==> src/rtl/snitch_mem_arbiter_if.sv <==
// Bundle of the fetch port, data port and single memory port around the Snitch memory arbiter.
// slave is the arbiter's view; master is the core/memory side (test harness).
interface snitch_mem_arbiter_if #(
  parameter int unsigned AddrWidth = 32,
  parameter int unsigned DataWidth = 64,
  parameter int unsigned InstWidth = 32
);
  logic [AddrWidth-1:0]   inst_addr_i;
  logic                   inst_valid_i;
  logic                   inst_ready_o;
  logic [InstWidth-1:0]   inst_data_o;

  logic [AddrWidth-1:0]   data_qaddr_i;
  logic                   data_qwrite_i;
  logic [3:0]             data_qamo_i;
  logic [DataWidth-1:0]   data_qdata_i;
  logic [DataWidth/8-1:0] data_qstrb_i;
  logic                   data_qvalid_i;
  logic                   data_qready_o;
  logic [DataWidth-1:0]   data_pdata_o;
  logic                   data_perror_o;
  logic                   data_pvalid_o;
  logic                   data_pready_i;

  logic                   mem_valid_o;
  logic [AddrWidth-1:0]   mem_addr_o;
  logic                   mem_write_o;
  logic [DataWidth-1:0]   mem_wdata_o;
  logic [DataWidth/8-1:0] mem_wstrb_o;
  logic                   mem_ready_i;
  logic [DataWidth-1:0]   mem_rdata_i;

  modport slave (
    input  inst_addr_i, inst_valid_i,
    output inst_ready_o, inst_data_o,
    input  data_qaddr_i, data_qwrite_i, data_qamo_i, data_qdata_i, data_qstrb_i, data_qvalid_i,
    output data_qready_o, data_pdata_o, data_perror_o, data_pvalid_o,
    input  data_pready_i,
    output mem_valid_o, mem_addr_o, mem_write_o, mem_wdata_o, mem_wstrb_o,
    input  mem_ready_i, mem_rdata_i
  );

  modport master (
    output inst_addr_i, inst_valid_i,
    input  inst_ready_o, inst_data_o,
    output data_qaddr_i, data_qwrite_i, data_qamo_i, data_qdata_i, data_qstrb_i, data_qvalid_i,
    input  data_qready_o, data_pdata_o, data_perror_o, data_pvalid_o,
    output data_pready_i,
    input  mem_valid_o, mem_addr_o, mem_write_o, mem_wdata_o, mem_wstrb_o,
    output mem_ready_i, mem_rdata_i
  );
endinterface

==> src/rtl/snitch_mem_arbiter.sv <==
// Shares one memory port between Snitch fetch and data ports: zero-latency grant, lock until
// mem_ready, one-entry load response buffer, and a streak limit so fetch is never starved.
module snitch_mem_arbiter #(
  parameter int unsigned AddrWidth     = 32,
  parameter int unsigned DataWidth     = 64,
  parameter int unsigned InstWidth     = 32,
  parameter int unsigned MaxDataStreak = 4
) (
  input logic                 clk_i,
  input logic                 rst_ni,
  snitch_mem_arbiter_if.slave bus
);
  localparam int unsigned StrbWidth = DataWidth / 8;
  localparam int unsigned NumWords  = DataWidth / InstWidth;
  localparam int unsigned SelWidth  = (NumWords > 1) ? $clog2(NumWords) : 1;
  localparam int unsigned SelLsb    = $clog2(InstWidth / 8);
  localparam int unsigned StreakW   = $clog2(MaxDataStreak + 1);

  typedef enum logic [1:0] {LOCK_NONE, LOCK_INST, LOCK_DATA} lock_e;

  lock_e                r_lock, w_lock_nxt;
  logic [StreakW-1:0]   r_streak;
  logic                 r_rsp_valid;
  logic                 r_rsp_error;
  logic [DataWidth-1:0] r_rsp_data;

  logic                 w_buf_free, w_data_elig, w_amo_fire, w_streak_max;
  logic                 w_pick_data, w_pick_inst, w_own_data, w_own_inst;
  logic                 w_done_data, w_done_inst, w_wr;
  logic [SelWidth-1:0]  w_word_sel;

  if (NumWords > 1) begin : g_sel
    assign w_word_sel = bus.inst_addr_i[SelLsb +: SelWidth];
  end else begin : g_nosel
    assign w_word_sel = '0;
  end

  always_comb begin
    // A draining response frees the buffer for a same-cycle refill.
    w_buf_free   = !r_rsp_valid || bus.data_pready_i;
    w_data_elig  = bus.data_qvalid_i && (bus.data_qamo_i == 4'h0) &&
                   (bus.data_qwrite_i || w_buf_free);
    w_amo_fire   = bus.data_qvalid_i && (bus.data_qamo_i != 4'h0) && w_buf_free &&
                   (r_lock != LOCK_DATA);
    w_streak_max = (r_streak == StreakW'(MaxDataStreak));
    w_pick_data  = w_data_elig && !(w_streak_max && bus.inst_valid_i);
    w_pick_inst  = bus.inst_valid_i && !w_pick_data;
    w_own_data   = (r_lock == LOCK_DATA) || ((r_lock == LOCK_NONE) && w_pick_data);
    w_own_inst   = (r_lock == LOCK_INST) || ((r_lock == LOCK_NONE) && w_pick_inst);
    w_done_data  = w_own_data && bus.mem_ready_i;
    w_done_inst  = w_own_inst && bus.mem_ready_i;
    w_wr         = w_own_data && bus.data_qwrite_i;

    w_lock_nxt = r_lock;
    if (w_done_data || w_done_inst)  w_lock_nxt = LOCK_NONE;
    else if (r_lock == LOCK_NONE) begin
      if (w_own_data)      w_lock_nxt = LOCK_DATA;
      else if (w_own_inst) w_lock_nxt = LOCK_INST;
    end
  end

  always_ff @(posedge clk_i or negedge rst_ni) begin
    if (!rst_ni) begin
      r_lock      <= LOCK_NONE;
      r_streak    <= '0;
      r_rsp_valid <= 1'b0;
      r_rsp_error <= 1'b0;
      r_rsp_data  <= '0;
    end else begin
      r_lock <= w_lock_nxt;

      if (!bus.inst_valid_i || w_done_inst)  r_streak <= '0;
      else if (w_done_data && !w_streak_max) r_streak <= r_streak + 1'b1;

      if (w_done_data && !bus.data_qwrite_i) begin
        r_rsp_valid <= 1'b1;
        r_rsp_error <= 1'b0;
        r_rsp_data  <= bus.mem_rdata_i;
      end else if (w_amo_fire) begin
        r_rsp_valid <= 1'b1;
        r_rsp_error <= 1'b1;
        r_rsp_data  <= '0;
      end else if (r_rsp_valid && bus.data_pready_i) begin
        r_rsp_valid <= 1'b0;
      end
    end
  end

  // Outputs are gated by rst_ni so they drop the instant reset asserts.
  assign bus.mem_valid_o   = rst_ni && (w_own_data || w_own_inst);
  assign bus.mem_addr_o    = !rst_ni    ? '0 :
                             w_own_data ? bus.data_qaddr_i :
                             w_own_inst ? bus.inst_addr_i : '0;
  assign bus.mem_write_o   = rst_ni && w_wr;
  assign bus.mem_wdata_o   = (rst_ni && w_wr) ? bus.data_qdata_i : '0;
  assign bus.mem_wstrb_o   = (rst_ni && w_wr) ? bus.data_qstrb_i : StrbWidth'(0);

  assign bus.inst_ready_o  = rst_ni && w_done_inst;
  assign bus.inst_data_o   = (rst_ni && w_done_inst) ?
                             bus.mem_rdata_i[w_word_sel*InstWidth +: InstWidth] : '0;

  assign bus.data_qready_o = rst_ni && (w_done_data || w_amo_fire);
  assign bus.data_pvalid_o = r_rsp_valid;
  assign bus.data_perror_o = r_rsp_error;
  assign bus.data_pdata_o  = r_rsp_data;
endmodule

==> src/flat_wrapper.sv <==
// flat-port wrapper written by rule: the top's interface ports become plain ports
module snitch_mem_arbiter_flat 
#(
  parameter int unsigned AddrWidth     = 32,
  parameter int unsigned DataWidth     = 64,
  parameter int unsigned InstWidth     = 32,
  parameter int unsigned MaxDataStreak = 4
)
  (clk_i, rst_ni, bus_inst_addr_i, bus_inst_valid_i, bus_inst_ready_o, bus_inst_data_o, bus_data_qaddr_i, bus_data_qwrite_i, bus_data_qamo_i, bus_data_qdata_i, bus_data_qstrb_i, bus_data_qvalid_i, bus_data_qready_o, bus_data_pdata_o, bus_data_perror_o, bus_data_pvalid_o, bus_data_pready_i, bus_mem_valid_o, bus_mem_addr_o, bus_mem_write_o, bus_mem_wdata_o, bus_mem_wstrb_o, bus_mem_ready_i, bus_mem_rdata_i);
  snitch_mem_arbiter_if #(.AddrWidth(AddrWidth), .DataWidth(DataWidth), .InstWidth(InstWidth)) bus_i ();
  input logic clk_i;
  input logic rst_ni;
  input wire logic [$bits(bus_i.inst_addr_i)-1:0] bus_inst_addr_i;
  input wire logic [$bits(bus_i.inst_valid_i)-1:0] bus_inst_valid_i;
  output wire logic [$bits(bus_i.inst_ready_o)-1:0] bus_inst_ready_o;
  output wire logic [$bits(bus_i.inst_data_o)-1:0] bus_inst_data_o;
  input wire logic [$bits(bus_i.data_qaddr_i)-1:0] bus_data_qaddr_i;
  input wire logic [$bits(bus_i.data_qwrite_i)-1:0] bus_data_qwrite_i;
  input wire logic [$bits(bus_i.data_qamo_i)-1:0] bus_data_qamo_i;
  input wire logic [$bits(bus_i.data_qdata_i)-1:0] bus_data_qdata_i;
  input wire logic [$bits(bus_i.data_qstrb_i)-1:0] bus_data_qstrb_i;
  input wire logic [$bits(bus_i.data_qvalid_i)-1:0] bus_data_qvalid_i;
  output wire logic [$bits(bus_i.data_qready_o)-1:0] bus_data_qready_o;
  output wire logic [$bits(bus_i.data_pdata_o)-1:0] bus_data_pdata_o;
  output wire logic [$bits(bus_i.data_perror_o)-1:0] bus_data_perror_o;
  output wire logic [$bits(bus_i.data_pvalid_o)-1:0] bus_data_pvalid_o;
  input wire logic [$bits(bus_i.data_pready_i)-1:0] bus_data_pready_i;
  output wire logic [$bits(bus_i.mem_valid_o)-1:0] bus_mem_valid_o;
  output wire logic [$bits(bus_i.mem_addr_o)-1:0] bus_mem_addr_o;
  output wire logic [$bits(bus_i.mem_write_o)-1:0] bus_mem_write_o;
  output wire logic [$bits(bus_i.mem_wdata_o)-1:0] bus_mem_wdata_o;
  output wire logic [$bits(bus_i.mem_wstrb_o)-1:0] bus_mem_wstrb_o;
  input wire logic [$bits(bus_i.mem_ready_i)-1:0] bus_mem_ready_i;
  input wire logic [$bits(bus_i.mem_rdata_i)-1:0] bus_mem_rdata_i;
  assign bus_i.inst_addr_i = bus_inst_addr_i;
  assign bus_i.inst_valid_i = bus_inst_valid_i;
  assign bus_inst_ready_o = bus_i.inst_ready_o;
  assign bus_inst_data_o = bus_i.inst_data_o;
  assign bus_i.data_qaddr_i = bus_data_qaddr_i;
  assign bus_i.data_qwrite_i = bus_data_qwrite_i;
  assign bus_i.data_qamo_i = bus_data_qamo_i;
  assign bus_i.data_qdata_i = bus_data_qdata_i;
  assign bus_i.data_qstrb_i = bus_data_qstrb_i;
  assign bus_i.data_qvalid_i = bus_data_qvalid_i;
  assign bus_data_qready_o = bus_i.data_qready_o;
  assign bus_data_pdata_o = bus_i.data_pdata_o;
  assign bus_data_perror_o = bus_i.data_perror_o;
  assign bus_data_pvalid_o = bus_i.data_pvalid_o;
  assign bus_i.data_pready_i = bus_data_pready_i;
  assign bus_mem_valid_o = bus_i.mem_valid_o;
  assign bus_mem_addr_o = bus_i.mem_addr_o;
  assign bus_mem_write_o = bus_i.mem_write_o;
  assign bus_mem_wdata_o = bus_i.mem_wdata_o;
  assign bus_mem_wstrb_o = bus_i.mem_wstrb_o;
  assign bus_i.mem_ready_i = bus_mem_ready_i;
  assign bus_i.mem_rdata_i = bus_mem_rdata_i;
  snitch_mem_arbiter #(.AddrWidth(AddrWidth), .DataWidth(DataWidth), .InstWidth(InstWidth), .MaxDataStreak(MaxDataStreak)) u_core (.clk_i(clk_i), .rst_ni(rst_ni), .bus(bus_i));
endmodule
==> config.mk <==
export PLATFORM = ihp-sg13g2
export DESIGN_NAME = snitch_mem_arbiter_flat
export DESIGN_NICKNAME = d
export VERILOG_FILES = /design/src/rtl/snitch_mem_arbiter_if.sv /design/src/rtl/snitch_mem_arbiter.sv /design/src/flat_wrapper.sv
export SDC_FILE = /design/constraint.sdc
export NUM_CORES = 1
export LEC_CHECK = 0
export BUFFER_PORTS_ARGS = -buffer_cell sg13g2_buf_2
export CAP_MARGIN = 20
export CORE_ASPECT_RATIO = 0.5
export CORE_MARGIN = 20
export CORE_UTILIZATION = 43
export CTS_CLUSTER_DIAMETER = 200
export DETAILED_ROUTE_END_ITERATION = 16
export PLACE_DENSITY_LB_ADDON = 0.3
export RECOVER_POWER = 50
export SYNTH_ARGS = -nofsm -noshare
export SYNTH_HDL_FRONTEND = slang
export SYNTH_SLANG_ARGS = --single-unit
==> constraint.sdc <==
create_clock -name clk_i -period 1.86 [get_ports clk_i]
set_clock_uncertainty 0.15 [all_clocks]
set_input_delay 0.372 -clock clk_i [delete_from_list [all_inputs] [get_ports clk_i]]
set_output_delay 0.372 -clock clk_i [all_outputs]
set_load 0.02 [all_outputs]
* After elaboration in Yosys (flattened, before gate mapping)
Index checks and enable logic that the tools add are counted.
Storage, ports and cells: flip-flop bits (word level) 71, output and inout bits 206
Operators by class: add/sub/neg operators 1, eq/ne operators 4, shift-type cells 1, multiplexer cells 19, reduce and logical (&&, ||, !) cells 43
Operator list (count):
- $mux 64 | 3
- $mux 32 | 4
- $shiftx 64x7->32 | 1
- $logic_and 1x1->1 | 20
- $logic_or 1x1->1 | 8
- $mux 2 | 4
- $mux 8 | 1
- $logic_not 1->1 | 6
- $mux 3 | 2
- $reduce_bool 2->1 | 3
- $reduce_bool 3->1 | 2
- $mux 1 | 5
- $logic_not 4->1 | 1
- $reduce_bool 4->1 | 1
- $add 3x1->3 const B | 1
- $eq 3x3->1 const B | 1
- $eq 2x1->1 const B | 1
- $eq 2x2->1 const B | 1
- $logic_not 2->1 | 1
- $ne 2x2->1 const B | 1
- $reduce_and 2->1 | 1

* Logic depth before layout (Yosys ltp)
Gate-level depths: netlist of the first run.
depth in word-level cells 13, mapped depth 9, mapped depth without buffers 5

* Least setup slack after synthesis of the first run
No wires, ideal clock.
path type input port to output port, start in bus_data_qamo_i[0], end out bus_mem_addr_o[22], arrival time 1214 ps, slack 124 ps, stages 7, cells stage by stage nor4_2 nand2_1 or4_1 buf_4 buf_2 nand3_1 o21ai_1
On the way: word-level cells in the longest chain between the ends 11
Ends and longest elaborated chain:
- start, declared | line flat_wrapper.sv:19 | input wire logic [$bits(bus_i.data_qamo_i)-1:0] bus_data_qamo_i;
- $logic_not 4->1 (*) | line snitch_mem_arbiter.sv:41 | w_data_elig = bus.data_qvalid_i && (bus.data_qamo_i == 4'h0) &&
- $logic_and 1x1->1 (*) (2 in a row) | line snitch_mem_arbiter.sv:41
- $logic_and 1x1->1 (*) | line snitch_mem_arbiter.sv:46 | w_pick_data = w_data_elig && !(w_streak_max && bus.inst_valid_i);
- $logic_not 1->1 | line snitch_mem_arbiter.sv:47 | w_pick_inst = bus.inst_valid_i && !w_pick_data;
- $logic_and 1x1->1 | line snitch_mem_arbiter.sv:47
- $logic_and 1x1->1 | line snitch_mem_arbiter.sv:49 | w_own_inst = (r_lock == LOCK_INST) || ((r_lock == LOCK_NONE) && w_pick_inst);
- $logic_or 1x1->1 | line snitch_mem_arbiter.sv:49
- $mux 32 | line snitch_mem_arbiter.sv:93 | w_own_inst ? bus.inst_addr_i : '0;
- $mux 32 (*) | line snitch_mem_arbiter.sv:92 | w_own_data ? bus.data_qaddr_i :
- $mux 32 (*) | line snitch_mem_arbiter.sv:91 | assign bus.mem_addr_o = !rst_ni ? '0 :
- end, declared | line flat_wrapper.sv:29 | output wire logic [$bits(bus_i.mem_addr_o)-1:0] bus_mem_addr_o;
Mark *: on every way between the ends. The rest lies on a longest branch, timed or not.

* Worst setup path after layout of the first run
start in bus_data_qamo_i[3], end out bus_mem_wdata_o[14]
On the way: word-level cells in the longest chain between the ends 9
Ends and longest elaborated chain:
- $logic_not 4->1 | line snitch_mem_arbiter.sv:41
- $logic_and 1x1->1 (2 in a row) | line snitch_mem_arbiter.sv:41
- $logic_and 1x1->1 | line snitch_mem_arbiter.sv:46
- $logic_and 1x1->1 | line snitch_mem_arbiter.sv:48 | w_own_data = (r_lock == LOCK_DATA) || ((r_lock == LOCK_NONE) && w_pick_data);
- $logic_or 1x1->1 | line snitch_mem_arbiter.sv:48
- $logic_and 1x1->1 | line snitch_mem_arbiter.sv:52 | w_wr = w_own_data && bus.data_qwrite_i;
- $logic_and 1x1->1 | line snitch_mem_arbiter.sv:95 | assign bus.mem_wdata_o = (rst_ni && w_wr) ? bus.data_qdata_i : '0;
- $mux 64 | line snitch_mem_arbiter.sv:95
- end, declared | line flat_wrapper.sv:31 | output wire logic [$bits(bus_i.mem_wdata_o)-1:0] bus_mem_wdata_o;
No other way between the ends.

==> run_summary.xml, run 1 <==
<?xml version="1.0" encoding="UTF-8"?>
<metrics>
  <group name="route">
    <metric name="route.detailed.drc" unit="">0</metric>
    <metric name="vias" unit="">6475</metric>
    <metric name="finalWirelength" unit="um">41100</metric>
    <metric name="drt_first_pass_iters" unit="">5</metric>
    <metric name="drt-wirelength-per-cell" unit="um">37.8</metric>
    <metric name="1st_iter_drt_viols" unit="">653</metric>
    <metric name="vias_per_cell" unit="">5.95</metric>
    <metric name="antenna_violating_nets_post_route" unit="">0</metric>
  </group>
  <group name="clock_tree">
    <metric name="worstSkewPairLatency" unit="ps">290</metric>
    <metric name="ctsHoldBuffers" unit="">0</metric>
    <metric name="clock_tree.htree_level_count" unit="">4</metric>
    <metric name="cts_root_buffer" unit="">sg13g2_buf_8</metric>
    <metric name="cts_inserted_buffers" unit="">17</metric>
    <metric name="clk_path_buf_depth" unit="">2</metric>
    <metric name="tritoncts_num_sinks" unit="">71</metric>
    <metric name="cts.reportedPaths.clkPinSlew" unit="ps">30</metric>
    <metric name="tritoncts" unit="">built</metric>
  </group>
  <group name="pwr">
    <metric name="peakVddDrop" unit="mV">17.6</metric>
    <metric name="cellLeakagePower" unit="uW">0.431</metric>
    <metric name="power-per-cell-area" unit="nW/um2">307</metric>
    <metric name="post-layout-total-power" unit="uW">4800</metric>
  </group>
  <group name="cells_and_area">
    <metric name="finalNetCount" unit="">1292</metric>
    <metric name="layout-drive-gt1-share" unit="%">50.1</metric>
    <metric name="syn2layout_area_growth" unit="%">78.7</metric>
    <metric name="antennaDiodeCount" unit="">0</metric>
    <metric name="final_cell_area" unit="um2">15600</metric>
  </group>
  <group name="sta">
    <metric name="min_period" unit="ps">2000</metric>
    <metric name="max_slew_margin" unit="%">89.7</metric>
    <metric name="report.final.setup_viol" unit="">114</metric>
    <metric name="fmax" unit="MHz">499</metric>
    <metric name="finalWorstSetupSlack" unit="ps">-142</metric>
    <metric name="worst_hold_slack" unit="ps">109</metric>
    <metric name="rsz0062_at_grt" unit="">yes</metric>
    <metric name="worst_slew_pin_slew" unit="ps">257</metric>
    <metric name="final_max_slew_viol_count" unit="">0</metric>
    <metric name="final-hold-violation-count" unit="">0</metric>
    <metric name="fin_crit_sh" unit="%">108</metric>
    <metric name="drv_fanout" unit="">1</metric>
  </group>
  <group name="synthesis">
    <metric name="synth_cells" unit="">571</metric>
    <metric name="yosysSeqAreaShare" unit="%">39.7</metric>
    <metric name="synthesis.nets" unit="">782</metric>
    <metric name="synth.most_common_cell" unit="">sg13g2_and2_1</metric>
    <metric name="synth_area_leader_cell" unit="">sg13g2_dfrbpq_1</metric>
    <metric name="mappedNetlistArea" unit="um2">8760</metric>
    <metric name="synth_area_per_cell" unit="um2">15.3</metric>
    <metric name="yosys-top-cells-area" unit="">sg13g2_dfrbpq_1, sg13g2_and2_1, sg13g2_mux2_1</metric>
    <metric name="synthFlopType" unit="">sg13g2_dfrbpq_1</metric>
    <metric name="synthDominantCellAreaShare" unit="%">39.7</metric>
    <metric name="post_synth_num_cell_types" unit="">30</metric>
    <metric name="ys_top_cells_by_count" unit="">sg13g2_and2_1, sg13g2_dfrbpq_1, sg13g2_mux2_1</metric>
    <metric name="yosys_warnings" unit="">1</metric>
    <metric name="ys_seq_elements" unit="">71</metric>
  </group>
  <group name="die">
    <metric name="overall_die_area" unit="um2">34100</metric>
    <metric name="placeableCoreArea" unit="um2">19100</metric>
    <metric name="floorplan.initialDensity" unit="%">46.0</metric>
    <metric name="dieWidth" unit="um">242</metric>
    <metric name="boundaryPins" unit="">417</metric>
    <metric name="tap_cells" unit="">0</metric>
    <metric name="row_count" unit="">25</metric>
    <metric name="die-height" unit="um">141</metric>
  </group>
  <group name="run">
    <metric name="max_cap_viol_count" unit="">0</metric>
  </group>
  <group name="setup_path">
    <metric name="timing_worst_setup_path_type" unit="">input port to primary output</metric>
    <metric name="setup.worst_path.start_class" unit="">input port</metric>
    <metric name="cp_max_fo" unit="">8</metric>
    <metric name="critical_path.top_delay_family" unit="">simple AND/OR/NAND/NOR gates</metric>
    <metric name="timing.critical_path.cells" unit="">buf_16 -&gt; nor4_2 -&gt; and2_1 -&gt; a22oi_1 -&gt; nor2_2 -&gt; buf_2 -&gt; buf_2 -&gt; and2_1 -&gt; buf_2</metric>
    <metric name="crit_top_cell" unit="">sg13g2_buf_2</metric>
    <metric name="setup.reg_to_reg.worst_slack" unit="ps">280</metric>
    <metric name="timing.critical_path.required" unit="ps">1340</metric>
    <metric name="critical_path_arrival" unit="ps">1480</metric>
    <metric name="critical_path_buf_inv_count" unit="">4</metric>
    <metric name="type_of_element_capturing_the_critical_path" unit="">primary output</metric>
    <metric name="cpMaxStageDelayCell" unit="">sg13g2_nor4_2</metric>
    <metric name="max_stage_delay" unit="ps">200</metric>
  </group>
  <group name="place">
    <metric name="routabilityCongestion" unit="">0.796</metric>
    <metric name="portBuffers" unit="">416</metric>
    <metric name="dpl_cell_area" unit="um2">12800</metric>
    <metric name="detailed_place_hpwl" unit="um">30200</metric>
  </group>
  <group name="global_routing">
    <metric name="grt_use_total" unit="%">14.1</metric>
    <metric name="grt_antenna_before_repair" unit="">0</metric>
    <metric name="grt_pass1_wl" unit="um">52200</metric>
    <metric name="first_global_vias" unit="">6206</metric>
    <metric name="grt_overflow_total" unit="">0</metric>
    <metric name="maximum_number_of_pins_on_one_net_before_global_route_repair" unit="">17</metric>
  </group>
  <group name="min_path">
    <metric name="min-delay-path-class" unit="">input port to flop</metric>
  </group>
  <group name="status">
    <metric name="violations" unit="">fanout limit, setup timing</metric>
    <metric name="run_status" unit="">complete, but fails checks</metric>
  </group>
</metrics>
[power by group]
part	total, uW	switching, uW	internal (uW)
sequential	2140	16.5	2120
clock	1850	551	1300
combinational	811	404	406
[final cells by class]
class | count | area (um2)
clock buffer | 17 | 749
timing repair buffer | 538 | 6650
clock inverter | 9 | 49.0
inverter | 39 | 225
sequential | 71 | 3480
multi-input combinational | 414 | 4490
fill | 600 | 3400
[stage by stage]
step / setup TNS, ps / utilization [%] / worst slack, ps / instances
detailed placement: -7550 / 67.3 / -188 / 1049
global route: -16250 / 82.1 / -209 / 1088
CTS: -2230 / 76.4 / -48.0 / 1081
floorplan: 0 / - / 124 / 571
global placement: -5300 / 67.2 / -67.8 / 1048
finish: -5910 / 82.1 / -142 / 1088
[registers in the layout (all words and copies together) (netlist names)]
name and cells:
u_core.bus.data_pvalid_o 1, u_core.bus.data_perror_o 1, u_core.r_lock 2, u_core.bus.data_pdata_o 64, u_core.r_streak 3
[cells in the final DEF, fill, tap and decap left out, types with 35 or more instances in the layout]
master	instances
sg13g2_and2_1	131
sg13g2_buf_1	69
sg13g2_dfrbpq_1	68
sg13g2_inv_1	47
sg13g2_a21oi_1	37
sg13g2_mux2_1	64
sg13g2_buf_2	356
sg13g2_buf_8	94
sg13g2_nor2_2	35
[cell families after synthesis]
group | Yosys count | synth area share [%]
AND/OR/NAND/NOR | 269 | 27.5
buffers and inverters | 86 | 10.8
AO/OA/AOI/OAI | 79 | 8.43
flip-flops | 71 | 39.7
multiplexers | 64 | 13.3
XOR/XNOR | 2 | 0.332
[what timing repair did]
action / CTS / global route
pin swaps: 54 / 48
setup buffers: 6 / 9
setup endpoints to repair: 130 / 139
gates cloned: 0 / 0
gates resized for setup: 97 / 99
[final timing paths]
path	cells past startpoint	to	from
setup / recovery	9	bus_mem_wdata_o[14]	bus_data_qamo_i[3]
hold / removal	2	u_core.bus.data_pvalid_o	bus_data_qwrite_i
setup reg to reg	8	u_core.bus.data_pdata_o[21]	u_core.r_lock[1]
hold reg to reg	2	u_core.bus.data_perror_o	u_core.bus.data_perror_o
max in group asynchronous	6	u_core.bus.data_pdata_o[40]	rst_ni
min in group asynchronous	2	u_core.r_lock[0]	rst_ni
[metal layers]
| metal | up-vias | wire length, um | track usage, % |
|---|---|---|---|
| Metal5 | - | 120 | 0 |
| Metal4 | 20 | 3070 | 1.28 |
| Metal3 | 435 | 17000 | 21.2 |
| Metal2 | 3082 | 20800 | 35.7 |
| Metal1 | 2938 | - | - |
(Power assumes the default switching activity.)
==> run 2, diff against run 1 <==
--- a/config.mk
+++ b/config.mk
@@ -9,8 +9,7 @@
 export CAP_MARGIN = 20
 export CORE_ASPECT_RATIO = 0.5
 export CORE_MARGIN = 20
-export CORE_UTILIZATION = 43
-export CTS_CLUSTER_DIAMETER = 200
+export CORE_UTILIZATION = 39
 export DETAILED_ROUTE_END_ITERATION = 16
 export PLACE_DENSITY_LB_ADDON = 0.3
 export RECOVER_POWER = 50
==> constraint.sdc (replaced) <==
create_clock -name clk_i -period 1.7 [get_ports clk_i]
set_clock_uncertainty 0.15 [all_clocks]
set_input_delay 0.34 -clock clk_i [delete_from_list [all_inputs] [get_ports clk_i]]
set_output_delay 0.34 -clock clk_i [all_outputs]
set_load 0.02 [all_outputs]
==> run 2 against run 1 <==
  * The flow still finishes with violations (fanout limit, setup timing)
  * Final cell count up 3.1%
  * Via count grew 4.6%
  * Sequential share of layout area decreased by 1.4 points
==> run_summary.xml, run 2 (synthesis results as in run 1) <==
<?xml version="1.0" encoding="UTF-8"?>
<metrics>
  <group name="status">
    <metric name="run_status" unit="">complete, but fails checks</metric>
    <metric name="violations" unit="">fanout limit, setup timing</metric>
  </group>
  <group name="setup_path">
    <metric name="max_stage_delay" unit="ps">200</metric>
    <metric name="type_of_element_capturing_the_critical_path" unit="">primary output</metric>
    <metric name="crit_top_cell" unit="">sg13g2_buf_8</metric>
    <metric name="timing_worst_setup_path_type" unit="">flop to primary output</metric>
    <metric name="setup.worst_path.start_class" unit="">flop</metric>
    <metric name="critical_path_buf_inv_count" unit="">3</metric>
    <metric name="r2r_end" unit="">u_core.r_lock[0]</metric>
    <metric name="setup.reg_to_reg.worst_slack" unit="ps">-300</metric>
    <metric name="critical_path_arrival" unit="ps">1530</metric>
    <metric name="critical_path.top_delay_family" unit="">simple AND/OR/NAND/NOR gates</metric>
    <metric name="timing.critical_path.required" unit="ps">1210</metric>
    <metric name="cp_max_fo" unit="">6</metric>
    <metric name="regToRegStartpoint" unit="">u_core.r_streak[2]</metric>
    <metric name="timing.critical_path.cells" unit="">nor2b_2 -&gt; and2_2 -&gt; or4_1 -&gt; buf_8 -&gt; buf_8 -&gt; nand3_1 -&gt; o21ai_1 -&gt; buf_2</metric>
    <metric name="r2r_cells" unit="">20</metric>
    <metric name="cpMaxStageDelayCell" unit="">sg13g2_or4_1</metric>
  </group>
  <group name="route">
    <metric name="finalWirelength" unit="um">43800</metric>
    <metric name="metal3RoutedLength" unit="um">16900</metric>
    <metric name="vias_per_cell" unit="">6.04</metric>
    <metric name="route.metal4.wl" unit="um">4280</metric>
    <metric name="vias" unit="">6772</metric>
    <metric name="drt-wirelength-per-cell" unit="um">39.1</metric>
    <metric name="route.detailed.drc" unit="">0</metric>
    <metric name="antenna_violating_nets_post_route" unit="">0</metric>
    <metric name="1st_iter_drt_viols" unit="">609</metric>
    <metric name="wl_metal2" unit="um">22600</metric>
    <metric name="drt_first_pass_iters" unit="">5</metric>
  </group>
  <group name="sta">
    <metric name="drv_fanout" unit="">1</metric>
    <metric name="final-hold-violation-count" unit="">0</metric>
    <metric name="final_max_slew_viol_count" unit="">0</metric>
    <metric name="final.setup.tns" unit="ps">-28690</metric>
    <metric name="report.final.setup_viol" unit="">140</metric>
    <metric name="worst_slew_pin_slew" unit="ps">251</metric>
    <metric name="min_period" unit="ps">2020</metric>
    <metric name="max_slew_margin" unit="%">90.0</metric>
    <metric name="fmax" unit="MHz">495</metric>
    <metric name="rsz0062_at_grt" unit="">yes</metric>
    <metric name="fin_crit_sh" unit="%">119</metric>
    <metric name="finalWorstSetupSlack" unit="ps">-321</metric>
  </group>
  <group name="cells_and_area">
    <metric name="final_cell_area" unit="um2">16700</metric>
    <metric name="layout-drive-gt1-share" unit="%">46.3</metric>
    <metric name="finalNetCount" unit="">1326</metric>
    <metric name="syn2layout_area_growth" unit="%">90.4</metric>
    <metric name="mostFrequentLayoutCells" unit="">sg13g2_buf_2, sg13g2_buf_1, sg13g2_buf_8, sg13g2_and2_1, sg13g2_dfrbpq_1</metric>
    <metric name="fillers" unit="">817</metric>
    <metric name="antennaDiodeCount" unit="">0</metric>
    <metric name="layout_commonest_cell" unit="">sg13g2_buf_2</metric>
    <metric name="number_of_flip_flops_under_the_largest_register_name" unit="">64</metric>
  </group>
  <group name="global_routing">
    <metric name="grt_overflow_total" unit="">0</metric>
    <metric name="maximum_number_of_pins_on_one_net_before_global_route_repair" unit="">17</metric>
    <metric name="grt_antenna_before_repair" unit="">0</metric>
    <metric name="first_global_vias" unit="">6358</metric>
    <metric name="grt_use_total" unit="%">14.0</metric>
    <metric name="grt_pass1_wl" unit="um">55700</metric>
  </group>
  <group name="place">
    <metric name="portBuffers" unit="">416</metric>
    <metric name="dpl_cell_area" unit="um2">13000</metric>
    <metric name="routabilityCongestion" unit="">0.763</metric>
    <metric name="detailedPlace.worstSlack" unit="ps">-226</metric>
    <metric name="detailed_place_hpwl" unit="um">29900</metric>
  </group>
  <group name="die">
    <metric name="die-height" unit="um">146</metric>
    <metric name="tap_cells" unit="">0</metric>
    <metric name="row_count" unit="">27</metric>
    <metric name="placeableCoreArea" unit="um2">21600</metric>
    <metric name="floorplan.initialDensity" unit="%">40.5</metric>
    <metric name="dieWidth" unit="um">252</metric>
    <metric name="overall_die_area" unit="um2">36800</metric>
    <metric name="boundaryPins" unit="">417</metric>
  </group>
  <group name="clock_tree">
    <metric name="worstSkewPairLatency" unit="ps">290</metric>
    <metric name="cts_root_buffer" unit="">sg13g2_buf_8</metric>
    <metric name="clk_path_buf_depth" unit="">2</metric>
    <metric name="tritoncts" unit="">built</metric>
    <metric name="cts.reportedPaths.clkPinSlew" unit="ps">30</metric>
    <metric name="clock_tree.htree_level_count" unit="">4</metric>
    <metric name="tritoncts_num_sinks" unit="">71</metric>
    <metric name="ctsHoldBuffers" unit="">0</metric>
    <metric name="cts_inserted_buffers" unit="">17</metric>
  </group>
  <group name="pwr">
    <metric name="power-per-cell-area" unit="nW/um2">316</metric>
    <metric name="cellLeakagePower" unit="uW">0.543</metric>
    <metric name="post-layout-total-power" unit="uW">5270</metric>
    <metric name="peakVddDrop" unit="mV">4.15</metric>
  </group>
  <group name="min_path">
    <metric name="worst_hold_path_stage_count" unit="">2</metric>
    <metric name="min-delay-path-class" unit="">input port to flop</metric>
    <metric name="min_from" unit="">bus_mem_rdata_i[8]</metric>
    <metric name="holdPathEnd" unit="">u_core.bus.data_pdata_o[8]</metric>
  </group>
  <group name="run">
    <metric name="max_cap_viol_count" unit="">0</metric>
  </group>
</metrics>
run 2: changes by cell type in the layout (fill, tap and decap cells not counted), sizes merged:
cell | previous run | this run
buf | 555 | 589
run 2: how the worst max path moves through the flow:
stage / from / to / depth (start not counted)
global route: u_core.r_streak[2] / u_core.r_lock[0] / 20
finish: u_core.bus.data_pvalid_o / bus_mem_addr_o[0] / 8
global placement: bus_data_qamo_i[0] / bus_mem_wdata_o[13] / 10
detailed placement: bus_data_qamo_i[0] / bus_mem_addr_o[31] / 9
CTS: u_core.r_streak[2] / bus_mem_addr_o[15] / 8
floorplan: bus_data_qamo_i[0] / bus_mem_addr_o[22] / 7
run 2: power breakdown:
part           internal [uW]  switching (uW)  total [uW]
Combinational            468             461         929
Sequential              2320            15.7        2330
Clock                   1420             583        2000
run 2: repair_timing:
action | CTS | global route
resized for setup | 188 | 80
setup endpoints to repair | 140 | 141
pin swaps | 111 | 44
setup buffers | 32 | 15
run 2: worst reg2reg max path: cells and delay by family (launching register included):
kind / cells / stage delay [ps]
buffers and inverters: 15 / 1090
AO/OA/AOI/OAI: 1 / 100
AND/OR/NAND/NOR: 4 / 380
flip-flops: 1 / 180
run 2: area by class of cell:
class                      instances  area (um2)  area share (%)
clock buffer                      17         749            4.49
inverter                          39         218            1.31
sequential                        71        3480            20.9
timing repair buffer             572        7650            45.9
multi-input combinational        414        4520            27.1
clock inverter                     9        49.0           0.294
run 2: per-stage QoR:
step           hold slack [ps]  instances  utilization [%]
6_report                  96.5       1122             77.2
5_1_grt                   77.4       1122             77.2
4_1_cts                   61.8       1112             74.4
3_5_place_dp               133       1055             60.3
3_3_place_gp               130       1055             60.3
2_1_floorplan              152        571                -
run 2: layer usage:
metal | up-vias | share of wire [%] | global-route usage [%]
Metal1 | 3016 | - | -
Metal4 | 16 | 9.8 | 1.11
Metal2 | 3209 | 52 | 37.1
Metal3 | 531 | 38 | 19.6
Metal5 | - | 0.19 | 0
==> run 3, diff against run 2 <==
--- a/config.mk
+++ b/config.mk
@@ -12,7 +12,7 @@
 export CORE_UTILIZATION = 39
 export DETAILED_ROUTE_END_ITERATION = 16
 export PLACE_DENSITY_LB_ADDON = 0.3
-export RECOVER_POWER = 50
+export SKIP_CTS_REPAIR_TIMING = 1
 export SYNTH_ARGS = -nofsm -noshare
 export SYNTH_HDL_FRONTEND = slang
 export SYNTH_SLANG_ARGS = --single-unit
==> run 3 against run 2 <==
  * The flow still finishes with violations (fanout limit, setup timing)
  * Critical path depth unchanged
  * First-iteration DRC count down 14%
  * Routed wire length down 12%
  * Via count down 8.8%
  * Sequential share of layout area up 1.1 points
  * Critical path type unchanged
  * Largest power group unchanged
==> run_summary.xml, run 3 (synthesis results as in run 1) <==
<?xml version="1.0" encoding="UTF-8"?>
<metrics>
  <group name="status">
    <metric name="run_status" unit="">complete, but fails checks</metric>
    <metric name="violations" unit="">fanout limit, setup timing</metric>
  </group>
  <group name="cells_and_area">
    <metric name="fillers" unit="">875</metric>
    <metric name="sequential_cell_area" unit="um2">3490</metric>
    <metric name="multi_input_gate_area" unit="um2">4460</metric>
    <metric name="instances_no_fill" unit="">1101</metric>
    <metric name="post_layout_utilization_of_the_core" unit="%">73.5</metric>
    <metric name="syn2layout_area_growth" unit="%">81.2</metric>
    <metric name="layout-drive-gt1-share" unit="%">49.3</metric>
    <metric name="layout_commonest_cell" unit="">sg13g2_buf_2</metric>
    <metric name="antennaDiodeCount" unit="">0</metric>
    <metric name="number_of_flip_flops_under_the_largest_register_name" unit="">64</metric>
    <metric name="mostFrequentLayoutCells" unit="">sg13g2_buf_2, sg13g2_and2_1, sg13g2_buf_8, sg13g2_buf_1, sg13g2_dfrbpq_1</metric>
    <metric name="finalNetCount" unit="">1305</metric>
  </group>
  <group name="min_path">
    <metric name="min_from" unit="">bus_mem_rdata_i[8]</metric>
    <metric name="min-delay-path-class" unit="">input port to flop</metric>
    <metric name="worst_hold_path_stage_count" unit="">2</metric>
    <metric name="holdPathEnd" unit="">u_core.bus.data_pdata_o[8]</metric>
  </group>
  <group name="pwr">
    <metric name="cellLeakagePower" unit="uW">0.567</metric>
    <metric name="peakVddDrop" unit="mV">7.03</metric>
    <metric name="power-per-cell-area" unit="nW/um2">327</metric>
  </group>
  <group name="sta">
    <metric name="drv_fanout" unit="">1</metric>
    <metric name="final.setup.tns" unit="ps">-22310</metric>
    <metric name="max_slew_margin" unit="%">90.2</metric>
    <metric name="fin_crit_sh" unit="%">116</metric>
    <metric name="fmax" unit="MHz">507</metric>
    <metric name="worst_hold_slack" unit="ps">97.4</metric>
    <metric name="rsz0062_at_grt" unit="">yes</metric>
    <metric name="report.final.setup_viol" unit="">140</metric>
    <metric name="final-hold-violation-count" unit="">0</metric>
    <metric name="finalWorstSetupSlack" unit="ps">-272</metric>
    <metric name="min_period" unit="ps">1970</metric>
    <metric name="worst_slew_pin_slew" unit="ps">246</metric>
    <metric name="final_max_slew_viol_count" unit="">0</metric>
  </group>
  <group name="setup_path">
    <metric name="timing.critical_path.required" unit="ps">1210</metric>
    <metric name="regToRegStartpoint" unit="">u_core.r_lock[1]</metric>
    <metric name="critical_path_arrival" unit="ps">1480</metric>
    <metric name="r2r_cells" unit="">8</metric>
    <metric name="type_of_element_capturing_the_critical_path" unit="">primary output</metric>
    <metric name="r2r_end" unit="">u_core.bus.data_pdata_o[26]</metric>
    <metric name="timing_worst_setup_path_type" unit="">flop to primary output</metric>
    <metric name="cp_max_fo" unit="">6</metric>
    <metric name="setup.reg_to_reg.worst_slack" unit="ps">190</metric>
    <metric name="setup.worst_path.start_class" unit="">flop</metric>
  </group>
  <group name="clock_tree">
    <metric name="clock_tree.htree_level_count" unit="">4</metric>
    <metric name="cts_root_buffer" unit="">sg13g2_buf_8</metric>
    <metric name="clk_path_buf_depth" unit="">2</metric>
    <metric name="worstSkewPairLatency" unit="ps">290</metric>
    <metric name="tritoncts_num_sinks" unit="">71</metric>
    <metric name="cts.reportedPaths.clkPinSlew" unit="ps">30</metric>
    <metric name="tritoncts" unit="">built</metric>
    <metric name="cts_inserted_buffers" unit="">17</metric>
  </group>
  <group name="global_routing">
    <metric name="grt_antenna_before_repair" unit="">0</metric>
    <metric name="first_global_vias" unit="">5795</metric>
    <metric name="grt_use_total" unit="%">11.9</metric>
    <metric name="grt_pass1_wl" unit="um">48000</metric>
    <metric name="grt_overflow_total" unit="">0</metric>
    <metric name="maximum_number_of_pins_on_one_net_before_global_route_repair" unit="">17</metric>
  </group>
  <group name="route">
    <metric name="1st_iter_drt_viols" unit="">523</metric>
    <metric name="finalWirelength" unit="um">38500</metric>
    <metric name="drt-wirelength-per-cell" unit="um">35.0</metric>
    <metric name="vias" unit="">6174</metric>
    <metric name="antenna_violating_nets_post_route" unit="">0</metric>
    <metric name="vias_per_cell" unit="">5.61</metric>
    <metric name="drt_first_pass_iters" unit="">5</metric>
    <metric name="route.detailed.drc" unit="">0</metric>
  </group>
  <group name="run">
    <metric name="max_cap_viol_count" unit="">0</metric>
  </group>
  <group name="die">
    <metric name="placeableCoreArea" unit="um2">21600</metric>
    <metric name="overall_die_area" unit="um2">36800</metric>
    <metric name="dieWidth" unit="um">252</metric>
    <metric name="floorplan.initialDensity" unit="%">40.5</metric>
    <metric name="row_count" unit="">27</metric>
    <metric name="boundaryPins" unit="">417</metric>
    <metric name="tap_cells" unit="">0</metric>
    <metric name="die-height" unit="um">146</metric>
  </group>
  <group name="place">
    <metric name="placedCellCount" unit="">1055</metric>
    <metric name="detailed_place_hpwl" unit="um">29900</metric>
    <metric name="routabilityCongestion" unit="">0.763</metric>
    <metric name="portBuffers" unit="">416</metric>
  </group>
</metrics>
-- run 3: cell types whose count changed in the layout (fill, tap and decap cells not counted), sizes merged --
cell / change
buf: -21
-- run 3: worst max path at each step --
stage | start | to | slack [ps] | cells after the start
finish | u_core.r_streak[2] | bus_mem_addr_o[12] | -270 | 8
global placement | bus_data_qamo_i[0] | bus_mem_wdata_o[13] | -220 | 10
detailed placement | bus_data_qamo_i[0] | bus_mem_addr_o[31] | -230 | 9
CTS | u_core.r_streak[2] | bus_mem_addr_o[31] | -350 | 8
floorplan | bus_data_qamo_i[0] | bus_mem_addr_o[22] | 30 | 7
global route | u_core.r_streak[2] | bus_mem_addr_o[12] | -340 | 8
-- run 3: critical path, stage by stage (launching register included) --
cell and delay, ps:
sg13g2_dfrbpq_2 180, sg13g2_nor2b_2 120, sg13g2_and2_1 110, sg13g2_or4_1 180, sg13g2_buf_8 130, sg13g2_buf_1 110, sg13g2_nand3_1 110, sg13g2_o21ai_1 90
sg13g2_buf_2 160
-- run 3: layout make-up --
type | count | area share (%)
inverter | 39 | 1.34
multi-input combinational | 414 | 28.1
timing repair buffer | 551 | 43.6
sequential | 71 | 22.0
clock inverter | 9 | 0.309
clock buffer | 17 | 4.72
-- run 3: power breakdown --
| part | internal [uW] | switching, uW |
|---|---|---|
| registers | 2320 | 16.0 |
| logic | 435 | 421 |
| clock network | 1420 | 581 |
| total | 4180 | 1020 |
-- run 3: per-layer routing --
metal   wire length (um)  vias up  track usage, %
Metal5                20        -               0
Metal1                 -     2967               -
Metal2             20400     2881            30.7
Metal4              2470        2           0.414
Metal3             15600      324            18.0
-- run 3: per-stage QoR --
step | power, uW | instance area, um2 | worst slack, ps
floorplan | 2670 | 8760 | 28.0
global placement | 3070 | 13000 | -219
detailed placement | 3090 | 13000 | -226
CTS | 5110 | 13800 | -353
global route | 5350 | 15900 | -338
finish | 5190 | 15900 | -272
